<file path="src/rtl/snn_sched_pkg.sv">
// Shared types for the SNN timestep scheduler: core count, per-core mask and FSM states.
package snn_sched_pkg;

    localparam int unsigned NUM_CORES = 2;

    typedef logic [NUM_CORES-1:0] core_mask_t;

    typedef enum logic [2:0] {
        S_IDLE,
        S_LAUNCH,
        S_WAIT,
        S_CAPTURE,
        S_NEXT,
        S_FINISH
    } sched_state_e;

endpackage

</file>
<file path="src/rtl/snn_step_scheduler_if.sv">
// Core handshake, spike-capture strobe and snooped host bank-select/bus signals.
interface snn_step_scheduler_if;
    import snn_sched_pkg::*;

    core_mask_t core_start_o;
    core_mask_t core_done_i;
    core_mask_t enable_calc_o;
    core_mask_t host_core_sel_i;
    core_mask_t core_en_o;
    logic       wbs_cyc_i;
    logic       wbs_stb_i;

    modport master (
        output core_start_o,
        output enable_calc_o,
        output core_en_o,
        input  core_done_i,
        input  host_core_sel_i,
        input  wbs_cyc_i,
        input  wbs_stb_i
    );

    modport slave (
        input  core_start_o,
        input  enable_calc_o,
        input  core_en_o,
        output core_done_i,
        output host_core_sel_i,
        output wbs_cyc_i,
        output wbs_stb_i
    );

endinterface

</file>
<file path="src/rtl/snn_done_tracker.sv">
// Sticky per-core done collection plus WAIT-phase timeout counter.
module snn_done_tracker
    import snn_sched_pkg::*;
#(
    parameter int unsigned TIMEOUT_CYCLES = 4096
) (
    input  logic       clk,
    input  logic       rst_n,
    input  logic       clr,
    input  logic       en,
    input  core_mask_t mask,
    input  core_mask_t done,
    output logic       all_done_c,
    output logic       timeout_c
);

    localparam int unsigned TO_W    = (TIMEOUT_CYCLES == 0) ? 1 : $clog2(TIMEOUT_CYCLES + 1);
    localparam int unsigned TO_LAST = (TIMEOUT_CYCLES == 0) ? 0 : TIMEOUT_CYCLES - 1;

    core_mask_t      done_seen;
    core_mask_t      done_seen_nxt;
    logic [TO_W-1:0] to_cnt;

    // A done arriving alongside the last missing bit completes the step this cycle.
    assign done_seen_nxt = done_seen | (done & mask);
    assign all_done_c    = en && (done_seen_nxt == mask);
    assign timeout_c     = (TIMEOUT_CYCLES != 0) && en && (to_cnt == TO_W'(TO_LAST));

    always_ff @(posedge clk or negedge rst_n) begin
        if (!rst_n) begin
            done_seen <= '0;
            to_cnt    <= '0;
        end else if (clr) begin
            done_seen <= '0;
            to_cnt    <= '0;
        end else if (en) begin
            done_seen <= done_seen_nxt;
            if (to_cnt != TO_W'(TO_LAST)) begin
                to_cnt <= to_cnt + TO_W'(1);
            end
        end
    end

endmodule

</file>
<file path="src/rtl/snn_step_scheduler.sv">
// Timestep sequencer: launches enabled cores, collects done, commits spikes, arbitrates the bank memory.
module snn_step_scheduler
    import snn_sched_pkg::*;
#(
    parameter int unsigned STEP_W         = 16,
    parameter int unsigned TIMEOUT_CYCLES = 4096
) (
    input  logic              wb_clk_i,
    input  logic              wb_rst_ni,
    input  logic              start_i,
    input  logic              stop_i,
    input  logic [STEP_W-1:0] num_steps_i,
    input  core_mask_t        core_mask_i,
    input  logic              irq_clr_i,
    output logic              busy_o,
    output logic              done_o,
    output logic              irq_o,
    output logic              error_o,
    output logic [STEP_W-1:0] step_cnt_o,
    snn_step_scheduler_if.master bus
);

    sched_state_e      state;
    core_mask_t        mask_q;
    core_mask_t        core_start_q;
    logic [STEP_W-1:0] steps_q;
    logic [STEP_W-1:0] step_nxt;
    logic              host_cyc_c;
    logic              all_done_c;
    logic              timeout_c;
    logic              run_state_c;

    assign host_cyc_c  = bus.wbs_cyc_i & bus.wbs_stb_i;
    assign step_nxt    = step_cnt_o + STEP_W'(1);
    assign run_state_c = (state == S_LAUNCH) || (state == S_WAIT) ||
                         (state == S_CAPTURE) || (state == S_NEXT);

    // Capture is decoded against the live host strobe so it can never share a cycle with one.
    assign bus.enable_calc_o = (state == S_CAPTURE && !host_cyc_c && !stop_i) ? mask_q : '0;
    assign bus.core_en_o     = busy_o ? '0 : bus.host_core_sel_i;
    assign bus.core_start_o  = core_start_q;

    snn_done_tracker #(
        .TIMEOUT_CYCLES (TIMEOUT_CYCLES)
    ) u_done_tracker (
        .clk        (wb_clk_i),
        .rst_n      (wb_rst_ni),
        .clr        (state == S_LAUNCH),
        .en         (state == S_WAIT),
        .mask       (mask_q),
        .done       (bus.core_done_i),
        .all_done_c (all_done_c),
        .timeout_c  (timeout_c)
    );

    // Sequencer; pulse outputs are set on the transition into the state they belong to.
    always_ff @(posedge wb_clk_i or negedge wb_rst_ni) begin
        if (!wb_rst_ni) begin
            state        <= S_IDLE;
            mask_q       <= '0;
            steps_q      <= '0;
            core_start_q <= '0;
            busy_o       <= 1'b0;
            done_o       <= 1'b0;
            irq_o        <= 1'b0;
            error_o      <= 1'b0;
            step_cnt_o   <= '0;
        end else begin
            core_start_q <= '0;
            done_o       <= 1'b0;
            if (irq_clr_i) begin
                irq_o <= 1'b0;
            end
            if (stop_i && run_state_c) begin
                state  <= S_FINISH;
                done_o <= 1'b1;
            end else begin
                case (state)
                    S_IDLE: begin
                        if (start_i) begin
                            mask_q     <= core_mask_i;
                            steps_q    <= num_steps_i;
                            step_cnt_o <= '0;
                            busy_o     <= 1'b1;
                            if (core_mask_i == '0 || num_steps_i == '0) begin
                                error_o <= 1'b1;
                                state   <= S_FINISH;
                                done_o  <= 1'b1;
                            end else begin
                                error_o      <= 1'b0;
                                state        <= S_LAUNCH;
                                core_start_q <= core_mask_i;
                            end
                        end
                    end
                    S_LAUNCH: state <= S_WAIT;
                    S_WAIT: begin
                        if (all_done_c) begin
                            state <= S_CAPTURE;
                        end else if (timeout_c) begin
                            error_o <= 1'b1;
                            state   <= S_FINISH;
                            done_o  <= 1'b1;
                        end
                    end
                    S_CAPTURE: begin
                        if (!host_cyc_c) begin
                            state <= S_NEXT;
                        end
                    end
                    S_NEXT: begin
                        step_cnt_o <= step_nxt;
                        if (step_nxt == steps_q) begin
                            state  <= S_FINISH;
                            done_o <= 1'b1;
                        end else begin
                            state        <= S_LAUNCH;
                            core_start_q <= mask_q;
                        end
                    end
                    S_FINISH: begin
                        irq_o  <= 1'b1;
                        busy_o <= 1'b0;
                        state  <= S_IDLE;
                    end
                    default: begin
                        busy_o <= 1'b0;
                        state  <= S_IDLE;
                    end
                endcase
            end
        end
    end

endmodule

</file>
<file path="src/flat_wrapper.sv">
// flat-port wrapper written by rule: the top's interface ports become plain ports
module snn_step_scheduler_flat import snn_sched_pkg::*;
#(
    parameter int unsigned STEP_W         = 16,
    parameter int unsigned TIMEOUT_CYCLES = 4096
)
  (wb_clk_i, wb_rst_ni, start_i, stop_i, num_steps_i, core_mask_i, irq_clr_i, busy_o, done_o, irq_o, error_o, step_cnt_o, bus_core_start_o, bus_enable_calc_o, bus_core_en_o, bus_core_done_i, bus_host_core_sel_i, bus_wbs_cyc_i, bus_wbs_stb_i);
  snn_step_scheduler_if bus_i ();
  input  logic wb_clk_i;
  input  logic wb_rst_ni;
  input  logic start_i;
  input  logic stop_i;
  input  logic [STEP_W-1:0] num_steps_i;
  input  core_mask_t core_mask_i;
  input  logic irq_clr_i;
  output logic busy_o;
  output logic done_o;
  output logic irq_o;
  output logic error_o;
  output logic [STEP_W-1:0] step_cnt_o;
  output wire logic [$bits(bus_i.core_start_o)-1:0] bus_core_start_o;
  output wire logic [$bits(bus_i.enable_calc_o)-1:0] bus_enable_calc_o;
  output wire logic [$bits(bus_i.core_en_o)-1:0] bus_core_en_o;
  input wire logic [$bits(bus_i.core_done_i)-1:0] bus_core_done_i;
  input wire logic [$bits(bus_i.host_core_sel_i)-1:0] bus_host_core_sel_i;
  input wire logic [$bits(bus_i.wbs_cyc_i)-1:0] bus_wbs_cyc_i;
  input wire logic [$bits(bus_i.wbs_stb_i)-1:0] bus_wbs_stb_i;
  assign bus_core_start_o = bus_i.core_start_o;
  assign bus_enable_calc_o = bus_i.enable_calc_o;
  assign bus_core_en_o = bus_i.core_en_o;
  assign bus_i.core_done_i = bus_core_done_i;
  assign bus_i.host_core_sel_i = bus_host_core_sel_i;
  assign bus_i.wbs_cyc_i = bus_wbs_cyc_i;
  assign bus_i.wbs_stb_i = bus_wbs_stb_i;
  snn_step_scheduler #(.STEP_W(STEP_W), .TIMEOUT_CYCLES(TIMEOUT_CYCLES)) u_core (.wb_clk_i(wb_clk_i), .wb_rst_ni(wb_rst_ni), .start_i(start_i), .stop_i(stop_i), .num_steps_i(num_steps_i), .core_mask_i(core_mask_i), .irq_clr_i(irq_clr_i), .busy_o(busy_o), .done_o(done_o), .irq_o(irq_o), .error_o(error_o), .step_cnt_o(step_cnt_o), .bus(bus_i));
endmodule
</file>
<file path="config.mk">
export PLATFORM = ihp-sg13g2
export DESIGN_NAME = snn_step_scheduler_flat
export DESIGN_NICKNAME = d
export VERILOG_FILES = /design/src/rtl/snn_sched_pkg.sv /design/src/rtl/snn_step_scheduler_if.sv /design/src/rtl/snn_done_tracker.sv /design/src/rtl/snn_step_scheduler.sv /design/src/flat_wrapper.sv
export SDC_FILE = /design/constraint.sdc
export NUM_CORES = 1
export LEC_CHECK = 0
export ABC_AREA = 0
export ABC_CLOCK_PERIOD_IN_PS = 1450
export BUFFER_PORTS_ARGS = -buffer_cell sg13g2_buf_1
export CAP_MARGIN = 20
export CORE_MARGIN = 20
export CORE_UTILIZATION = 52
export DETAILED_ROUTE_END_ITERATION = 10
export GPL_TIMING_DRIVEN = 1
export PLACE_DENSITY = 0.78
export SLEW_MARGIN = 10
export SYNTH_ARGS = -nofsm -noshare
export SYNTH_HDL_FRONTEND = slang
export SYNTH_SLANG_ARGS = --single-unit
</file>
<file path="constraint.sdc">
create_clock -name wb_clk_i -period 1.45 [get_ports wb_clk_i]
set_clock_uncertainty 0.2 [all_clocks]
set_input_delay 0.29 -clock wb_clk_i [delete_from_list [all_inputs] [get_ports wb_clk_i]]
set_output_delay 0.29 -clock wb_clk_i [all_outputs]
set_load 0.03 [all_outputs]
</file>
# --- After elaboration in Yosys (flattened, before gate mapping) ---
# Index checks and enable logic that the tools add are counted.
op_classes:
  n_mux: 38
  add_sub_neg: 2
  n_bitwise: 5
  reduce_logical: 25
  eq_ne: 15
ops:
  columns: ["operator", "count"]
  rows:
  - ["$mux W13", 3]
  - ["$pmux W16 S2", 1]
  - ["$mux W3", 7]
  - ["$add A16 B1 Y16 const B", 1]
  - ["$eq A16 B16 Y1", 1]
  - ["$logic_not A16 Y1", 1]
  - ["$mux W16", 1]
  - ["$mux W2", 8]
  - ["$pmux W3 S5", 1]
  - ["$add A13 B1 Y13 const B", 1]
  - ["$eq A13 B12 Y1 const B", 1]
  - ["$mux W1", 13]
  - ["$ne A13 B12 Y1 const B", 1]
  - ["$reduce_and A3 Y1", 4]
  - ["$reduce_bool A2 Y1", 4]
  - ["$eq A3 B2 Y1 const B", 2]
  - ["$eq A3 B3 Y1 const B", 2]
  - ["$logic_and A1 B1 Y1", 5]
  - ["$reduce_and A5 Y1", 1]
  - ["$logic_or A1 B1 Y1", 4]
  - ["$ne A2 B2 Y1 const B", 2]
  - ["$ne A4 B1 Y1 const B", 1]
  - ["$pmux W1 S2", 2]
  - ["$pmux W2 S2", 1]
  - ["other kinds (15)", 17]
totals:
  elab_cells: 96
  out_inout_bits: 26
  register_bits: 58

# --- Depth between registers and ports, before layout ---
depth:
  depth_word: 7
  depth_mapped: 8

# --- Modules after synthesis ---
# Synthesis repeated with hierarchy kept, for this count alone.
unflattened:
  hier_cells: 393
  hier_area_um2: 6257.6
by_module_without_submodules:
  columns: ["mod", "seq_area_each_um2", "instances", "area_each_um2", "cells_per_inst"]
  rows:
  - ["snn_step_scheduler", 2106.5, 1, 4789.7, 301]
  - ["snn_done_tracker", 734.8, 1, 1467.8, 92]

# --- Worst setup path after synthesis ---
# Ideal clock, no wire load.
synth_path:
  path_type: "flip-flop to flip-flop"
  start: "register u_core.step_cnt_o[5]"
  end: "register u_core.done_o"
  stages_incl_launch_ff: 8
  setup_slack_ps: -318
  n_path_buf: 1
  period_less_slack_ps: 1768
  setup_time_ps: 128
  arrival_ps: 1439
  path_cell_list: "dfrbpq_1 buf_8 nand4_1 nor4_2 mux2_1 a22oi_1 nand3_1 o21ai_1"
synth_via:
  elab_chain_len: 5
synth_lines:
  columns: ["item", "line_no", "source"]
  rows:
  - ["from (decl)", "snn_step_scheduler.sv:19", "output logic [STEP_W-1:0] step_cnt_o,"]
  - ["from (signal assigned)", "snn_step_scheduler.sv:112", "step_cnt_o <= step_nxt;"]
  - ["$add A16 B1 Y16", "snn_step_scheduler.sv:34", "assign step_nxt = step_cnt_o + STEP_W'(1);"]
  - ["$eq A16 B16 Y1", "snn_step_scheduler.sv:113", "if (step_nxt == steps_q) begin"]
  - ["$mux W1", "snn_step_scheduler.sv:113", null]
  - ["$pmux W1 S3", "snn_step_scheduler.sv:78", "case (state)"]
  - ["$mux W1", "snn_step_scheduler.sv:74", "if (stop_i && run_state_c) begin"]
  - ["to (signal assigned)", "snn_step_scheduler.sv:76", "done_o <= 1'b1;"]
  - ["to (signal assigned)", "snn_step_scheduler.sv:88", "done_o <= 1'b1;"]
  - ["to (signal assigned)", "snn_step_scheduler.sv:115", "done_o <= 1'b1;"]
  - ["to (decl)", "snn_step_scheduler.sv:16", "output logic done_o,"]
# No other way between the ends.
# A chain may end at the register's enable or synchronous reset.

# --- Final worst setup path ---
layout_path:
  start: "register u_core.step_cnt_o[6]"
  end: "register u_core.done_o"
# The elaborated chain is that of the path after synthesis.

==> out/qor.yml <==
hold_path:
  hold_path_class: "input pin to flip-flop"
floorplanning:
  core_area_mm2: 0.0115
  fp.dieArea_mm2: 0.0223
  initial_core_util_pct: 53.9
  ios: 55
  nWellTaps: 0
  fp.dieH_um: 149
  row_count: 28
  die_w_um: 149
grt:
  gr-total-overflow: 0
  grt_pass1_vias: 3579
  grt_max_degree: 17
  antenna_found_initial: 0
  grt_use_total_pct: 9.30
  grt_pass1_wl_um: 23000
job:
  drv_cap: 0
clock_tree:
  cts.path.max_buffers: 2
  clock-sinks: 58
  clk_pin_slew_ns: 0.03
  insertion_delay_ns: 0.34
  htreeDepth: 4
  cts_root_buf: "buf_4"
  cts_buffers: 17
  cts_tree: "built"
sta:
  layout_min_cycle_time_ns: 1.61
  whs_ns: 0.0128
  tightest_slew_ns: 0.253
  setup-tns-final_ns: -0.872
  fmax_mhz: 621
  rsz0062_at_grt: "true"
  setup_viol: 9
  drv_fanout: 1
  finalWorstSetupSlack_ns: -0.160
  hold_viol_final: 0
  relSlewSlack_pct: 89.9
  slew_violations: 0
  fin_crit_sh_pct: 111
synthesis:
  synth_ff_type: "dfrbpq_1"
  syn_nets: 411
  ys_warn_count: 1
  ys_seq_area_share_pct: 45.7
  avgSynthCellArea_um2: 16.3
  syn_area_mm2: 0.00622
  synth_cell_types: 29
  syn_inst: 382
  ys_ff_latch: 58
layout:
  antenna_cells: 0
  nets: 625
  area.growth.synth_to_final_pct: 39.7
  fin_area_mm2: 0.00869
  fin_util_pct: 75.3
  drive_gt1_share_pct: 19.4
  final_cells: 609
worst_setup_path:
  critPathRequiredTime_ns: 1.46
  max_stage_delay_ns: 0.23
  worstSetupPathType: "flip-flop to flip-flop"
  crit_fanout: 4
  arrival_ns: 1.62
  worstPathCellList: "nand4_1 -> buf_1 -> nor4_2 -> mux2_1 -> a22oi_1 -> buf_2 -> nand3_1 -> o21ai_1"
  slowest_stage: "mux2_1"
  crit_path_end_kind: "flip-flop"
  startpoint_type: "flip-flop"
placement:
  io_buffers: 54
  placed_cell_area_mm2: 0.00740
  hpwl_um: 10900
  place.gp.congestion: 0.513
  dp_cells: 536
drt:
  drcViolationCount: 0
  wl_per_cell_um: 26.7
  num_vias: 3850
  via_per_inst: 6.32
  drtAntennaViolNets: 0
  wl_um: 16300
  dr.pass1.iters: 4
  drtIter0Drc: 292
power:
  ir_drop_mv: 5.72
  p_per_area_mw_per_mm2: 764
  leakage_nw: 254
run_status:
  violations: "max-fanout violations, negative setup slack"
  status: "finished, violations left"
==> worst max-delay path: cells and delay by family (launching register included) <==
family,cells,cell delay (ns)
simple gates,3,0.43
buf+inv,2,0.24
mux,1,0.23
flops,1,0.21
compound gates,2,0.17
==> worst paths after layout <==
check                                                  end  slack (ns)  depth (start not counted)                 start
max reg2reg                                  u_core.done_o       -0.16                          8  u_core.step_cnt_o[6]
max in group asynchronous                     u_core.irq_o        0.67                          3             wb_rst_ni
min                                     u_core.steps_q[11]        0.01                          3       num_steps_i[11]
min reg2reg                                 u_core.error_o        0.10                          2        u_core.error_o
min in group asynchronous  u_core.u_done_tracker.to_cnt[5]        0.09                          1             wb_rst_ni
max                                          u_core.done_o       -0.16                          8  u_core.step_cnt_o[6]
==> logic make-up (layout without fill, tap and decap cells) <==
kind of cell           Yosys count  after routing  share of synthesized area, %
XOR/XNOR                        27             27                          6.30
multiplexers                    22             22                          6.48
flip-flops                      58             58                          45.7
buffers and inverters           41            268                          5.40
AO/OA/AOI/OAI                   77             77                          12.2
AND/OR/NAND/NOR                157            157                          23.9
==> placed cells by master (no fill, tap or decap), types with 10 or more instances in the layout <==
cell           Yosys  layout
buf_1             12     150
dfrbpq_1          58      47
o21ai_1           40      40
buf_2              0      40
buf_8              4      32
inv_1             23      28
nor2_1            33      27
nand2_1           24      22
nand3_1           21      21
mux2_1            20      20
a21oi_1           20      16
xnor2_1           15      15
nand4_1           13      13
xor2_1            12      12
dlygate4sd3_1      0      11
dfrbpq_2           0      11
nor2b_1           12      10
==> flip-flops by register name (all words and copies together), names as in the netlist <==
| register | count |
|---|---|
| u_core.u_done_tracker.to_cnt | 13 |
| u_core.state | 3 |
| u_core.done_o | 1 |
| u_core.irq_o | 1 |
| u_core.bus.core_start_o | 2 |
| u_core.u_done_tracker.done_seen | 2 |
| u_core.step_cnt_o | 16 |
| u_core.busy_o | 1 |
| u_core.mask_q | 2 |
| u_core.steps_q | 16 |
| u_core.error_o | 1 |
==> power breakdown <==
group	switching (W)	internal (W)
logic	0.00112	0.00107
clock network	0.000506	0.000913
registers	0.000266	0.00277
total	0.00189	0.00475
==> through the flow <==
stage,worst slack [ns],power [W]
6_report,-0.160,0.00664
5_1_grt,-0.231,0.00691
4_1_cts,-0.100,0.00633
3_5_place_dp,-0.177,0.00472
3_3_place_gp,-0.143,0.00464
2_1_floorplan,-0.223,0.00411
==> area by class of cell <==
type                            instances  area (um^2)
Multi-Input combinational cell        283         3160
Clock buffer                           26          457
Clock inverter                          6         32.7
Fill cell                             453         2840
Inverter                               23          131
Sequential cell                        58         2860
Timing Repair Buffer                  213         2050
==> routing by layer <==
metal	wire [um]	global-route usage, %	share of wire [%]
Metal5	14	0	0.086
Metal4	1220	0.211	7.5
Metal3	6850	14.0	42
Metal2	8170	24.2	50
==> cell usage after synthesis, types with 6 or more instances <==
cell | n | area share (%)
nor2b_1 | 12 | 1.8
a22oi_1 | 6 | 1.0
a221oi_1 | 6 | 1.4
dfrbpq_1 | 58 | 46
o21ai_1 | 40 | 5.8
and4_1 | 6 | 1.4
nor2_1 | 33 | 3.9
nor3_1 | 9 | 1.3
nand3_1 | 21 | 3.1
nor4_1 | 13 | 2.3
inv_1 | 23 | 2.0
nand3b_1 | 6 | 1.2
a21oi_1 | 20 | 2.9
xnor2_1 | 15 | 3.5
buf_1 | 12 | 1.4
and3_1 | 6 | 1.2
mux2_1 | 20 | 5.8
nand4_1 | 13 | 2.3
nand2_1 | 24 | 2.8
xor2_1 | 12 | 2.8
==> what timing repair did <==
item	CTS	global route
endpoints found under the setup margin	11	52
resized for setup	35	50
pin swaps	11	27
hold endpoints to repair	9	2
setup buffers	10	22
hold buffers	9	2
Power figures use the tool's default switching activity.
